--- src/rtl/mips_ctrl_pkg.sv ---
// mips_ctrl_pkg: opcode/funct codes, state encodings, ALU and mux encodings, per-state control decode
package mips_ctrl_pkg;
  localparam logic [5:0] OP_R    = 6'b000000;
  localparam logic [5:0] OP_LW   = 6'b100011;
  localparam logic [5:0] OP_SW   = 6'b101011;
  localparam logic [5:0] OP_BEQ  = 6'b000100;
  localparam logic [5:0] OP_ADDI = 6'b001000;
  localparam logic [5:0] OP_J    = 6'b000010;
  localparam logic [5:0] F_ADD = 6'b100000;
  localparam logic [5:0] F_SUB = 6'b100010;
  localparam logic [5:0] F_SLT = 6'b101010;
  localparam logic [5:0] F_MUL = 6'b011100;
  localparam logic [5:0] F_AND = 6'b100100;
  localparam logic [5:0] F_OR  = 6'b100101;
  localparam logic [2:0] ALU_ADD = 3'b010;
  localparam logic [2:0] ALU_SUB = 3'b100;
  localparam logic [2:0] ALU_SLT = 3'b110;
  localparam logic [2:0] ALU_MUL = 3'b101;
  localparam logic [2:0] ALU_AND = 3'b000;
  localparam logic [2:0] ALU_OR  = 3'b001;
  localparam logic [1:0] ALUOP_ADD   = 2'b00;
  localparam logic [1:0] ALUOP_SUB   = 2'b01;
  localparam logic [1:0] ALUOP_FUNCT = 2'b10;
  localparam logic [1:0] SRCB_B    = 2'b00;
  localparam logic [1:0] SRCB_4    = 2'b01;
  localparam logic [1:0] SRCB_IMM  = 2'b10;
  localparam logic [1:0] SRCB_IMM2 = 2'b11;
  localparam logic [1:0] PC_ALU    = 2'b00;
  localparam logic [1:0] PC_ALUOUT = 2'b01;
  localparam logic [1:0] PC_JUMP   = 2'b10;
  typedef enum logic [3:0] {
    S_FETCH, S_DECODE, S_MEMADR, S_MEMREAD, S_MEMWB, S_MEMWR, S_EXECUTE,
    S_ALUWB, S_BRANCH, S_ADDIEX, S_ADDIWB, S_JUMP, S_TRAP
  } state_t;
  typedef struct packed {
    logic iord, mem_write, pc_write, branch, reg_dst, mem_to_reg, reg_write, alu_src_a, instr_done, alu_en;
    logic [1:0] alu_src_b, pc_src, alu_op;
  } ctrl_t;
  // Pure Moore outputs of a state; MemReady/Opcode-dependent strobes are added in the top.
  // alu_en marks states that actually use the ALU, so ALUControl reads 0 elsewhere.
  function automatic ctrl_t decode(state_t s);
    ctrl_t c;
    c = '0;
    case (s)
      S_FETCH:   begin c.alu_src_b = SRCB_4; c.pc_src = PC_ALU; c.alu_en = 1'b1; end
      S_DECODE:  begin c.alu_src_b = SRCB_IMM2; c.alu_en = 1'b1; end
      S_MEMADR:  begin c.alu_src_a = 1'b1; c.alu_src_b = SRCB_IMM; c.alu_en = 1'b1; end
      S_MEMREAD: c.iord = 1'b1;
      S_MEMWB:   begin c.mem_to_reg = 1'b1; c.reg_write = 1'b1; c.instr_done = 1'b1; end
      S_MEMWR:   begin c.iord = 1'b1; c.mem_write = 1'b1; end
      S_EXECUTE: begin c.alu_src_a = 1'b1; c.alu_src_b = SRCB_B; c.alu_op = ALUOP_FUNCT; c.alu_en = 1'b1; end
      S_ALUWB:   begin c.reg_dst = 1'b1; c.reg_write = 1'b1; c.instr_done = 1'b1; end
      S_BRANCH:  begin c.alu_src_a = 1'b1; c.alu_op = ALUOP_SUB; c.pc_src = PC_ALUOUT; c.branch = 1'b1; c.instr_done = 1'b1; c.alu_en = 1'b1; end
      S_ADDIEX:  begin c.alu_src_a = 1'b1; c.alu_src_b = SRCB_IMM; c.alu_en = 1'b1; end
      S_ADDIWB:  begin c.reg_write = 1'b1; c.instr_done = 1'b1; end
      S_JUMP:    begin c.pc_src = PC_JUMP; c.pc_write = 1'b1; c.instr_done = 1'b1; end
      default:   c = '0;
    endcase
    return c;
  endfunction
endpackage

--- src/rtl/alu_decoder.sv ---
// alu_decoder: ALUOp + Funct -> ALUControl (ports: alu_op, funct in; alu_control out)
module alu_decoder
  import mips_ctrl_pkg::*;
#(
  parameter int FUNCT_W   = 6,
  parameter int ALUCTRL_W = 3
) (
  input  logic [1:0]           alu_op,
  input  logic [FUNCT_W-1:0]   funct,
  output logic [ALUCTRL_W-1:0] alu_control
);
  logic [ALUCTRL_W-1:0] by_funct;
  always_comb begin
    by_funct = ALU_ADD;
    case (funct)
      F_ADD:   by_funct = ALU_ADD;
      F_SUB:   by_funct = ALU_SUB;
      F_SLT:   by_funct = ALU_SLT;
      F_MUL:   by_funct = ALU_MUL;
      F_AND:   by_funct = ALU_AND;
      F_OR:    by_funct = ALU_OR;
      default: by_funct = ALU_ADD;
    endcase
  end
  assign alu_control = alu_op == ALUOP_SUB ? ALU_SUB : alu_op == ALUOP_FUNCT ? by_funct : ALU_ADD;
endmodule

--- src/rtl/multicycle_control_unit.sv ---
// multicycle_control_unit: Moore FSM controller for the multicycle MIPS datapath
// Ports: CLK, RST (async active-high); Opcode/Funct from IR; MemReady memory ack;
//   datapath strobes/selects, ALUControl, InstrDone pulse, State (debug), Illegal (sticky).
// Option: define MCU_ILLEGAL_TRAP_EN to trap unknown opcodes in TRAP; otherwise they retire as NOPs.
module multicycle_control_unit
  import mips_ctrl_pkg::*;
#(
  parameter int OP_W      = 6,
  parameter int FUNCT_W   = 6,
  parameter int ALUCTRL_W = 3,
  parameter int STATE_W   = 4
) (
  input  logic                 CLK,
  input  logic                 RST,
  input  logic [OP_W-1:0]      Opcode,
  input  logic [FUNCT_W-1:0]   Funct,
  input  logic                 MemReady,
  output logic                 IorD,
  output logic                 MemWrite,
  output logic                 IRWrite,
  output logic                 PCWrite,
  output logic                 Branch,
  output logic                 RegDst,
  output logic                 MemtoReg,
  output logic                 RegWrite,
  output logic                 ALUSrcA,
  output logic [1:0]           ALUSrcB,
  output logic [1:0]           PCSrc,
  output logic [ALUCTRL_W-1:0] ALUControl,
  output logic                 InstrDone,
  output logic [STATE_W-1:0]   State,
  output logic                 Illegal
);
  state_t state, nxt;
  ctrl_t c;
  logic [ALUCTRL_W-1:0] alu_ctrl;
  logic live, known, fetch_ack, nop_done;
  assign known = Opcode inside {OP_R, OP_LW, OP_SW, OP_BEQ, OP_ADDI, OP_J};
`ifdef MCU_ILLEGAL_TRAP_EN
  localparam state_t S_BAD = S_TRAP;
  assign nop_done = 1'b0;
  assign Illegal = state == S_TRAP;
`else
  localparam state_t S_BAD = S_FETCH;
  assign nop_done = state == S_DECODE && !known;
  assign Illegal = 1'b0;
`endif
  always_comb begin
    nxt = S_FETCH;
    case (state)
      S_FETCH:   nxt = MemReady ? S_DECODE : S_FETCH;
      S_DECODE:  nxt = (Opcode == OP_LW || Opcode == OP_SW) ? S_MEMADR :
                       Opcode == OP_R    ? S_EXECUTE :
                       Opcode == OP_BEQ  ? S_BRANCH :
                       Opcode == OP_ADDI ? S_ADDIEX :
                       Opcode == OP_J    ? S_JUMP : S_BAD;
      S_MEMADR:  nxt = Opcode == OP_LW ? S_MEMREAD : S_MEMWR;
      S_MEMREAD: nxt = MemReady ? S_MEMWB : S_MEMREAD;
      S_MEMWR:   nxt = MemReady ? S_FETCH : S_MEMWR;
      S_EXECUTE: nxt = S_ALUWB;
      S_ADDIEX:  nxt = S_ADDIWB;
      S_TRAP:    nxt = S_BAD;
      default:   nxt = S_FETCH;
    endcase
  end
  // Control word is registered alongside the state, so it always equals decode(state).
  always_ff @(posedge CLK or posedge RST)
    if (RST) begin
      state <= S_FETCH;
      c <= decode(S_FETCH);
    end else begin
      state <= nxt;
      c <= decode(nxt);
    end
  alu_decoder #(.FUNCT_W(FUNCT_W), .ALUCTRL_W(ALUCTRL_W)) u_alu_dec (
    .alu_op(c.alu_op),
    .funct(Funct),
    .alu_control(alu_ctrl)
  );
  // RST blanks every output immediately, including the MemReady-gated fetch strobes.
  assign live = ~RST;
  assign fetch_ack = live && state == S_FETCH && MemReady;
  assign IorD = live & c.iord;
  assign MemWrite = live & c.mem_write;
  assign IRWrite = fetch_ack;
  assign PCWrite = (live & c.pc_write) | fetch_ack;
  assign Branch = live & c.branch;
  assign RegDst = live & c.reg_dst;
  assign MemtoReg = live & c.mem_to_reg;
  assign RegWrite = live & c.reg_write;
  assign ALUSrcA = live & c.alu_src_a;
  assign ALUSrcB = live ? c.alu_src_b : 2'b00;
  assign PCSrc = live ? c.pc_src : 2'b00;
  assign ALUControl = (live && c.alu_en) ? alu_ctrl : '0;
  assign InstrDone = live & (c.instr_done | (state == S_MEMWR && MemReady) | nop_done);
  assign State = STATE_W'(state);
endmodule

--- config.mk ---
export PLATFORM = asap7
export DESIGN_NAME = multicycle_control_unit
export DESIGN_NICKNAME = d
export VERILOG_FILES = /design/src/rtl/mips_ctrl_pkg.sv /design/src/rtl/alu_decoder.sv /design/src/rtl/multicycle_control_unit.sv
export SDC_FILE = /design/constraint.sdc
export NUM_CORES = 1
export LEC_CHECK = 0
export BUFFER_PORTS_ARGS = -buffer_cell BUFx2_ASAP7_75t_R
export CORE_UTILIZATION = 48
export CORNER = BC
export CTS_CLUSTER_SIZE = 16
export DETAILED_ROUTE_END_ITERATION = 8
export GPL_TIMING_DRIVEN = 0
export PLACE_DENSITY_LB_ADDON = 0.15
export SLEW_MARGIN = 20
export SYNTH_ARGS = -nofsm -noshare
export SYNTH_HDL_FRONTEND = slang
export SYNTH_SLANG_ARGS = --single-unit
--- constraint.sdc ---
# times in ps, capacitances in fF
create_clock -name CLK -period 210 [get_ports CLK]
set_clock_uncertainty 20 [all_clocks]
set_input_delay 31.5 -clock CLK [delete_from_list [all_inputs] [get_ports CLK]]
set_output_delay 31.5 -clock CLK [all_outputs]
set_load 1 [all_outputs]
==> results of run 1 <==
==> how the worst max path moves through the flow <==
stage	from	cells past startpoint	slack, ps	endpoint
after floorplan	State[1]	6	-8	c[8]
after global placement	State[1]	6	-18	c[8]
after detailed placement	State[1]	6	-18	c[8]
after CTS	State[1]	6	-24	InstrDone
after global routing	State[1]	6	-29	InstrDone
final	State[1]	6	-24	InstrDone
==> what timing repair did <==
action / 4_1_cts / 5_1_grt
hold endpoints to repair: 1 / 0
pin swaps: 15 / 7
hold buffers: 1 / 0
setup buffers: 14 / 4
setup endpoints to repair: 14 / 15
gates resized for setup: 20 / 8
==> layer usage <==
layer / routed length, um / track usage [%]
M7: 0 / 0
M6: 0 / 0
M5: 22 / 2.84
M4: 25 / 2.27
M3: 173 / 13.4
M2: 121 / 13.4
==> stage by stage <==
| step | setup WS, ps | hold WS, ps | utilization [%] |
|---|---|---|---|
| 2_1_floorplan | -8.47 | 14.6 | - |
| 4_1_cts | -24.2 | 5.91 | 68.5 |
| 5_1_grt | -29.0 | 7.64 | 70.3 |
| 3_5_place_dp | -18.3 | 33.7 | 62.3 |
| 6_report | -24.2 | 4.56 | 70.3 |
| 3_3_place_gp | -17.9 | 33.8 | 62.3 |
==> Yosys cell counts, drive strengths merged <==
library cell  number  area share (%)
AND2               6             3.3
AND3               9             5.9
AND4               2             1.2
AND5               3             2.0
AO21               5             2.5
AO22               1            0.74
AO221              1            0.91
AO32               1            0.74
AOI21              4             2.6
BUF                8             4.5
DFFASRHQN         17              36
INV               18             5.1
NAND2              9             4.5
NOR2              18             8.9
NOR3               2             2.6
OA21               3             1.7
OA211              2             1.3
OA31               1             1.2
OAI21              3             2.0
OR2                4             2.5
OR3                6             3.0
OR4                2             1.2
OR5                3             2.0
TIEHI              1            0.25
TIELO              1            0.25
XNOR2              1            0.99
XOR2               2             1.8
==> where the power goes <==
part / leakage, uW / total [uW] / internal, uW / switching (uW)
clock network: 0.000359 / 89.8 / 51.3 / 38.4
registers: 0.00179 / 133 / 122 / 11.4
logic: 0.0132 / 304 / 167 / 137
total: 0.0153 / 527 / 340 / 187
==> worst register-to-register path, delay by kind of cell, from the launching register on <==
family	cells	stage delay (ps)
AO/OA/AOI/OAI	2	48
AND/OR/NAND/NOR	4	61
buffers and inverters	2	32
flip-flops	1	52
==> cells by family after synthesis <==
| family | after synthesis | synth area share, % |
|---|---|---|
| flip-flops | 17 | 36.5 |
| AND/OR/NAND/NOR | 64 | 36.8 |
| buffers and inverters | 26 | 9.58 |
| XOR/XNOR | 3 | 2.81 |
| other | 2 | 0.495 |
| AO/OA/AOI/OAI | 21 | 13.8 |
==> final cells by class <==
| cell class | count | share of cell area (%) |
|---|---|---|
| inverter | 18 | 3.90 |
| sequential | 17 | 25.8 |
| clock buffer | 4 | 1.81 |
| tie | 18 | 3.15 |
| tap | 44 | 5.13 |
| timing repair buffer | 54 | 19.5 |
| buffer | 6 | 2.33 |
| multi-input combinational | 88 | 38.5 |
==> flip-flops by register name, summed over array words and instances, names as in the netlist <==
register and count:
c 13, State 4
==> results by group, run 1 <==
Synthesis
  • Synthesized netlist cell count: 133
  • Sequential share of the synthesized area: between 30% and 40%
  • Post-Syn Area per Cell: roughly 0.13 um^2
  • Synth warnings: 1
  • Yosys reg bits: 17
  • Mapped cell area: 17.7 um^2
  • Distinct cells, synth: 37

Layout
  • Final non-filler cell total: around 250
  • Most frequent cells in the layout: BUFx2 (33), BUFx3 (21), NOR2x1 (18)
  • Post-layout instance area: 25.0 um^2
  • FF+latch area: roughly 6.4 um^2
  • Layout area overhead: 41.7%
  • Final nets: 221
  • Antenna diodes: 0
  • Share of layout cells above drive strength 1: roughly half
  • Fillers: around 180
  • Commonest non-fill, non-tap cell in the layout: BUFx2
  • Multi-input gate area in the final layout: 9.62 um^2

Detailed routing
  • Post-Route WL: approximately 340 um
  • Drt drc: 0
  • Via/cell ratio: 5.61
  • Initial DRC Count: 55
  • Avg WL per Cell: between 1 and 1.5 um
  • DR vias: between 1000 and 1500
  • Antenna viol nets, final: 0
  • Pre-Repair DR Iteration Count: 4

STA
  • Final period util: 112%
  • Slew Limit Fails: 0
  • RSZ-0062 raised after global routing: yes
  • Final setup fails: 14
  • Post-route minimum period: about 230 ps
  • Fmax: roughly 4.3 GHz
  • Max-slew headroom: about two thirds
  • Setup TNS: -141 ps
  • Final hold vios: 0
  • Setup WS post-layout: -24.2 ps
  • Slew at the pin closest to its max-slew limit: between 100 and 150 ps

Critical path
  • Crit-path slowest cell: DFFASRHQNx1
  • WS Path Type: reg -> out
  • Worst R2R End: c[15]
  • CP top delay family: simple AND/OR/NAND/NOR gates
  • Crit Path Max Fanout: 3
  • Worst r2r src: State[1]
  • Cells on worst reg2reg path: 8
  • Crit path DAT: between 150 and 200 ps
  • Critical Path Start Type: flop
  • Worst Path Buf+Inv: 2
  • WP data required: about 160 ps
  • Crit-path cells: BUFx6f, AND2x4, AND3x4, AND3x1, OA21x2, BUFx3
  • CP max stage delay: approximately 51 ps
  • FF-to-FF setup slack: -16 ps
  • Critical Path End Type: primary output

GRT
  • Largest net degree at the start of global routing: 20
  • First-pass GRT wire length: around 570 um
  • Vias in the first global route: ~1400
  • Grt total ovfl: 0
  • Total track usage: under 10%

Hold path
  • Hold Crit Class: in -> async

Clock tree
  • CTS Sinks: 17
  • Worst-skew pair later-pin latency: ~33 ps
  • Total CTS buffers: 3
  • H-tree depth: 1
  • Clk slew on worst S/H paths: about 23 ps
  • CTS max path bufs: 2
  • CTS tree: done
  • Clk Tree Root Cell: BUFx2

Floorplan
  • Io pins: 37
  • Total Die Area: between 60 and 70 um^2
  • Die Width: between 8 and 9 um
  • Core ar.: around 36 um^2
  • Die Y: 8.06 um
  • Initial core utilization: ~50%
  • Row count: 22

Power
  • Pwr Density: between 20000 and 25000 nW/um^2
  • Peak supply drop: between 6 and 7 mV
  • Total power: approximately 530 uW
  • Leak Pwr: roughly 0.015 uW

Place
  • Placed Cells: 228
  • Placed wire-length estimate: roughly 260 um
  • Area after DPL: 22.2 um^2
  • Port Buffer Count: 35
  • Routability cong.: about 0.5

Flow run
  • # Max-Cap Violations: 0

Run status
  • Failing checks: setup timing
  • Status: finished with violations
(Power assumes the default switching activity.)
==> run 2: changes to the inputs <==
Settings changed: CORE_UTILIZATION 48 to 55.
Clock period 210 ps to 300 ps, I/O delays scaled along.
==> results by group, run 2 (synthesized netlist as in run 1, its figures left out) <==
Clock tree
  • Post-CTS Setup Bufs: 0 (-14)
  • Clk Tree Root Cell: BUFx2
  • CTS tree: done
  • Total CTS buffers: 3 (unchanged)
  • Worst-skew pair later-pin latency: 32 ps (about the same)
  • CTS Sinks: 17 (unchanged)
  • Clk slew on worst S/H paths: 20 ps (-3 ps)
  • CTS max path bufs: 2 (unchanged)
  • Cts hold-fix bufs: 0 (-1)
  • Resize count post-CTS: 0 (-100%)
  • H-tree depth: 1 (unchanged)

Detailed routing
  • DR vias: 1305 (-6.6%)
  • Initial DRC Count: 16 (-71%)
  • Pre-Repair DR Iteration Count: 2 (-2)
  • Avg WL per Cell: 1.32 um (-3.8%)
  • Antenna viol nets, final: 0 (unchanged)
  • Drt drc: 0 (unchanged)
  • Post-Route WL: 302 um (-12%)
  • Via/cell ratio: 5.72 (+2.0%)

STA
  • Max-slew headroom: 65.7% (+0.72 points)
  • Post-route minimum period: between 200 and 300 ps
  • Final setup fails: 0 (-14)
  • Fmax: approximately 3.8 GHz
  • RSZ-0062 raised after global routing: no
  • Slew Limit Fails: 0 (unchanged)
  • Final period util: about 88%
  • Slew at the pin closest to its max-slew limit: 110 ps (-2.31 ps)
  • Worst hold slack: 11.7 ps (+7.16 ps)
  • Setup TNS: 0 ps (+141 ps)
  • Final hold vios: 0 (unchanged)

Critical path
  • Critical Path End Type: primary output
  • Crit path DAT: 200 ps (+17 ps)
  • WP data required: 235 ps (+76 ps)
  • Crit Path Max Fanout: 8 (+5)
  • WS Path Type: reg -> out
  • Critical Path Start Type: flop

Floorplan
  • Core ar.: 30.3 um^2 (-15%)
  • Io pins: 37 (unchanged)
  • Total Die Area: 58.8 um^2 (-9.7%)
  • Die Width: 7.67 um (-4.9%)
  • Row count: 20 (-9.1%)
  • Die Y: 7.67 um (-4.9%)
  • Initial core utilization: 58.2% (+8.6 points)

GRT
  • First-pass GRT wire length: 519 um (-8.3%)
  • Vias in the first global route: 1286 (-6.2%)
  • Total track usage: 6.79% (+0.27 points)
  • Largest net degree at the start of global routing: 20 (unchanged)
  • Grt total ovfl: 0 (unchanged)

Layout
  • Share of layout cells above drive strength 1: 39.9% (-8.9 points)
  • Layout area overhead: 26.7%
  • Commonest non-fill, non-tap cell in the layout: BUFx2
  • Most frequent cells in the layout: BUFx2 (43), NOR2x1 (18), DFFASRHQNx1 (17), TIEHIx1 (17), INVx1 (14)
  • Max FFs per register: 13 (unchanged)
  • Final nets: 204 (-7.7%)
  • Antenna diodes: 0 (unchanged)
  • Final non-filler cell total: 228 (-8.4%)
  • Top reg by flops: c

Place
  • Placed wire-length estimate: 262 um (-0.76%)
  • Port Buffer Count: 35 (unchanged)
  • Placed Cells: 224 (-1.8%)
  • Routability cong.: 0.482 (-3.2%)

Power
  • Peak supply drop: 6.86 mV (+13%)
  • Pwr Density: 14200 nW/um^2 (-32%)
  • Leak Pwr: 0.0118 uW (-23%)

Run status
  • Status: finished, final reports clean

Hold path
  • Hold Crit Class: in -> reg

Flow run
  • # Max-Cap Violations: 0 (unchanged)
==> run 2: changes by cell type in the layout (fill, tap and decap cells not counted), sizes merged <==
cell / before / now
BUF: 64 / 47
==> run 2: worst max-delay path, stage by stage (launching register included) <==
cell and delay [ps]:
DFFASRHQNx1 58, INVx2 19, OR3x1 29, OR3x1 24
NAND2x1 8, OA21x2 16, BUFx2 13
==> run 2: where the power goes <==
group	switching [uW]	total (uW)	internal (uW)
registers	8.23	93.6	85.3
logic	87.5	182	94.2
clock network	25.1	42.9	17.8
==> run 2: per-layer routing <==
metal,vias to the layer above,track usage [%],wire (um)
M7,-,0,0
M6,0,0,0
M5,0,3.25,20
M4,28,2.54,31
M3,77,14.9,158
M2,668,12.4,90
M1,532,-,-
==> run 2: area by class of cell <==
type                    instances  area (um^2)
multi-input cells              88         9.43
tie cells                      18        0.787
flip-flops and latches         17         6.44
inverters                      18        0.904
plain buffers                   8        0.787
well taps                      40         1.17
fillers                       172         7.96
repair buffers                 35         2.55
clock buffers                   4        0.292
==> run 2: per-stage QoR <==
stage	instance area, um^2	utilization (%)	setup WS (ps)	power, uW
after floorplan	18.4	-	80.2	243
after global placement	22.1	72.8	55.2	276
after detailed placement	22.1	72.8	52.5	279
after CTS	22.4	73.8	35.4	320
after global routing	22.4	73.8	29.5	331
final	22.4	73.8	35.3	318
==> run 2: final timing paths <==
| kind | startpoint | endpoint | slack, ps | cells past startpoint |
|---|---|---|---|---|
| hold reg to reg | State[0] | c[11] | 39 | 2 |
| min in group asynchronous | RST | c[3] | 18 | 2 |
| setup / recovery | State[1] | InstrDone | 35 | 6 |
| setup reg to reg | State[1] | c[8] | 67 | 6 |
| max in group asynchronous | RST | c[6] | 195 | 2 |
| hold / removal | MemReady | c[10] | 12 | 2 |
==> run 3: changes to the inputs <==
Settings changed: SYNTH_HIERARCHICAL set to 1, SYNTH_MINIMUM_KEEP_SIZE set to 0.
==> results by group, run 3 <==
STA
  • Final period util: 84.9% (-3.4 points)
  • Fmax: 3.93 GHz (+4.0%)
  • Post-route minimum period: 255 ps (-10.1 ps)
  • Setup TNS: 0 ps (unchanged)
  • Final hold vios: 0 (unchanged)
  • Slew Limit Fails: 0 (unchanged)
  • RSZ-0062 raised after global routing: no
  • Final setup fails: 0 (unchanged)
  • Slew at the pin closest to its max-slew limit: 119 ps (+9.62 ps)
  • Max-slew headroom: 62.7% (-3.0 points)

Critical path
  • Crit-path slowest cell: DFFASRHQNx1
  • CP top delay family: flip-flops
  • FF-to-FF setup slack: 69 ps (about the same)
  • Crit-path cells: BUFx3, INVx1, AND3x1, AO21x1, OA21x2, BUFx2
  • Crit Path Max Fanout: 10 (+2)
  • WS Path Type: reg -> out
  • Worst r2r src: State[2]
  • Critical Path Start Type: flop
  • Worst R2R End: c[15]
  • Cells on worst reg2reg path: 8 (+2)
  • Worst Path Buf+Inv: 3 (+1)
  • Critical Path End Type: primary output
  • CP max stage delay: 54 ps (-4 ps)
  • WP data required: 235 ps (about the same)
  • Crit path DAT: 190 ps (-10 ps)

Synthesis
  • Mapped cell area: 19.6 um^2 (+11%)
  • Async set-reset flop share out of synthesis: 100% (unchanged)
  • Most frequent cell after synthesis: INVx1
  • Post-synth top area share: 32.9% (-3.6 points)
  • Sequential share of the synthesized area: 32.9% (-3.6 points)
  • Yosys reg bits: 17 (unchanged)
  • Top_reg_cell synth: DFFASRHQNx1
  • Synth warnings: 33 (+32)
  • Post-Syn Area per Cell: 0.126 um^2 (-4.8%)
  • Distinct cells, synth: 44 (+19%)
  • Synth area leader: DFFASRHQNx1
  • Top post-synthesis cells by count: INVx1 (19), DFFASRHQNx1 (17), NOR2x1 (15)
  • Synthesized netlist cell count: 155 (+17%)
  • Top post-synthesis cells by area: DFFASRHQNx1 (33%), NOR2x1 (6.7%), AO21x1 (4.9%), INVx1 (4.2%), AND2x2 (4.0%)

Flow run
  • # Max-Cap Violations: 0 (unchanged)

Power
  • Peak supply drop: 5.20 mV (-24%)
  • Leak Pwr: 0.0140 uW (+19%)
  • Pwr Density: 14700 nW/um^2 (+3.1%)
  • Total power: 357 uW (+12%)

Place
  • Port Buffer Count: 32 (-8.6%)
  • Placed wire-length estimate: 287 um (+9.8%)
  • Routability cong.: 0.477 (-1.1%)

Clock tree
  • Clk slew on worst S/H paths: 23 ps (+3 ps)
  • H-tree depth: 1 (unchanged)
  • CTS tree: done
  • Worst-skew pair later-pin latency: 33 ps (about the same)
  • Resize count post-CTS: 0 (unchanged)
  • CTS Sinks: 17 (unchanged)
  • Post-CTS Setup Bufs: 0 (unchanged)
  • Clk Tree Root Cell: BUFx2
  • CTS max path bufs: 2 (unchanged)
  • Cts hold-fix bufs: 0 (unchanged)
  • Total CTS buffers: 3 (unchanged)

Floorplan
  • Core ar.: 33.7 um^2 (+11%)
  • Io pins: 37 (unchanged)
  • Die Y: 7.97 um (+4.0%)
  • Die Width: 7.97 um (+4.0%)
  • Initial core utilization: 58.2% (about the same)
  • Row count: 21 (+5.0%)
  • Total Die Area: 63.5 um^2 (+8.1%)

GRT
  • Grt total ovfl: 0 (unchanged)
  • GR Util M2: 14.2% (+1.8 points)
  • Vias in the first global route: 1385 (+7.7%)
  • Total track usage: 7.17% (+0.38 points)
  • GR peak layer: M3
  • First-pass GRT wire length: 576 um (+11%)
  • GR M4 Demand/Resource: 2.73% (+0.19 points)
  • Largest net degree at the start of global routing: 21 (+5.0%)
  • M3 GRT Util: 15.4% (+0.49 points)

Detailed routing
  • Via/cell ratio: 5.88 (+2.8%)
  • Avg WL per Cell: 1.41 um (+6.7%)
  • Initial DRC Count: 9 (-7)
  • Antenna viol nets, final: 0 (unchanged)
  • Pre-Repair DR Iteration Count: 2 (unchanged)
  • DR vias: 1465 (+12%)
  • Post-Route WL: 352 um (+17%)
  • Drt drc: 0 (unchanged)

Layout
  • Max FFs per register: 13 (unchanged)
  • Antenna diodes: 0 (unchanged)
  • Commonest non-fill, non-tap cell in the layout: BUFx2
  • Top reg by flops: c
  • Most frequent cells in the layout: BUFx2 (38), INVx1 (19), DFFASRHQNx1 (17), TIEHIx1 (17), NOR2x1 (15)
  • Share of layout cells above drive strength 1: 44.0% (+4.1 points)
  • Layout area overhead: 24.0%
  • Final nets: 223 (+9.3%)

Hold path
  • Hold Crit Class: in -> reg
  • Hold Path Depth: 3 (+1)
  • Hold Crit Start: Opcode[1]
  • Hold Path Sink: c[1]

Run status
  • Status: finished, final reports clean
## run 3: changes by cell type after synthesis, moves of 3 or more
| cell | before | now |
|---|---|---|
| OA21x2 | 3 | 7 |
| AND3x1 | 6 | 9 |
| OR3x2 | 0 | 3 |
| AO21x1 | 5 | 11 |
| INVx1 | 14 | 19 |
| NAND2x1 | 9 | 6 |
| NOR2x1 | 18 | 15 |
| AND2x2 | 5 | 9 |
| AOI21x1 | 4 | 0 |
## run 3: worst register-to-register path, stage delays in order, from the launching register on
cell and delay [ps]:
DFFASRHQNx1 54, BUFx3 26, NOR2x1 13, AND2x2 16, OA31x2 19, AO221x2 21
BUFx6f 13, AND3x4 20, OR2x6 15
## run 3: how the worst max path moves through the flow
stage / from / end / cells after the start
5_1_grt: State[2] / InstrDone / 6
6_report: State[2] / InstrDone / 6
4_1_cts: State[2] / InstrDone / 6
2_1_floorplan: State[2] / c[15] / 8
3_5_place_dp: Opcode[0] / InstrDone / 7
3_3_place_gp: Opcode[0] / InstrDone / 7
## run 3: final cells by class
cell class	instances	area [um^2]
tap	42	1.22
tie	18	0.787
timing repair buffer	32	2.33
inverter	25	1.28
sequential	17	6.44
fill	178	9.37
buffer	13	1.41
clock buffer	4	0.452
multi-input combinational	98	10.4
## run 3: power breakdown
part	total (uW)	internal [uW]	switching [uW]
registers	94.5	85.0	9.49
logic	199	105	93.5
clock network	63.3	36.0	27.3
total	357	226	130
## run 3: logic make-up after synthesis
kind of cell | count (synthesis) | share of synthesized area (%)
DFF | 17 | 32.9
other | 2 | 0.446
xor gates and xnor gates | 3 | 2.68
and+or+nand+nor | 66 | 33.4
AOI/OAI and AO/OA | 29 | 16.8
buffers and inverters | 38 | 13.8
## run 3: metrics by stage
| stage | std cells | area, um^2 | utilization [%] | worst slack, ps | hold WS, ps |
|---|---|---|---|---|---|
| after detailed placement | 245 | 23.9 | 70.8 | 67.5 | 43.2 |
| after global routing | 249 | 24.3 | 72.2 | 41.3 | 10.9 |
| after global placement | 245 | 23.9 | 70.8 | 66.1 | 42.1 |
| final | 249 | 24.3 | 72.2 | 45.4 | 11.9 |
| after floorplan | 171 | 20.3 | - | 83.8 | 35.1 |
| after CTS | 249 | 24.3 | 72.2 | 47.8 | 11.3 |
## run 3: layer usage
layer	routed length, um	vias to the layer above
M1	-	593
M2	120	762
M3	176	90
M4	34	20
M5	21	0
M6	0	0
M7	0	-
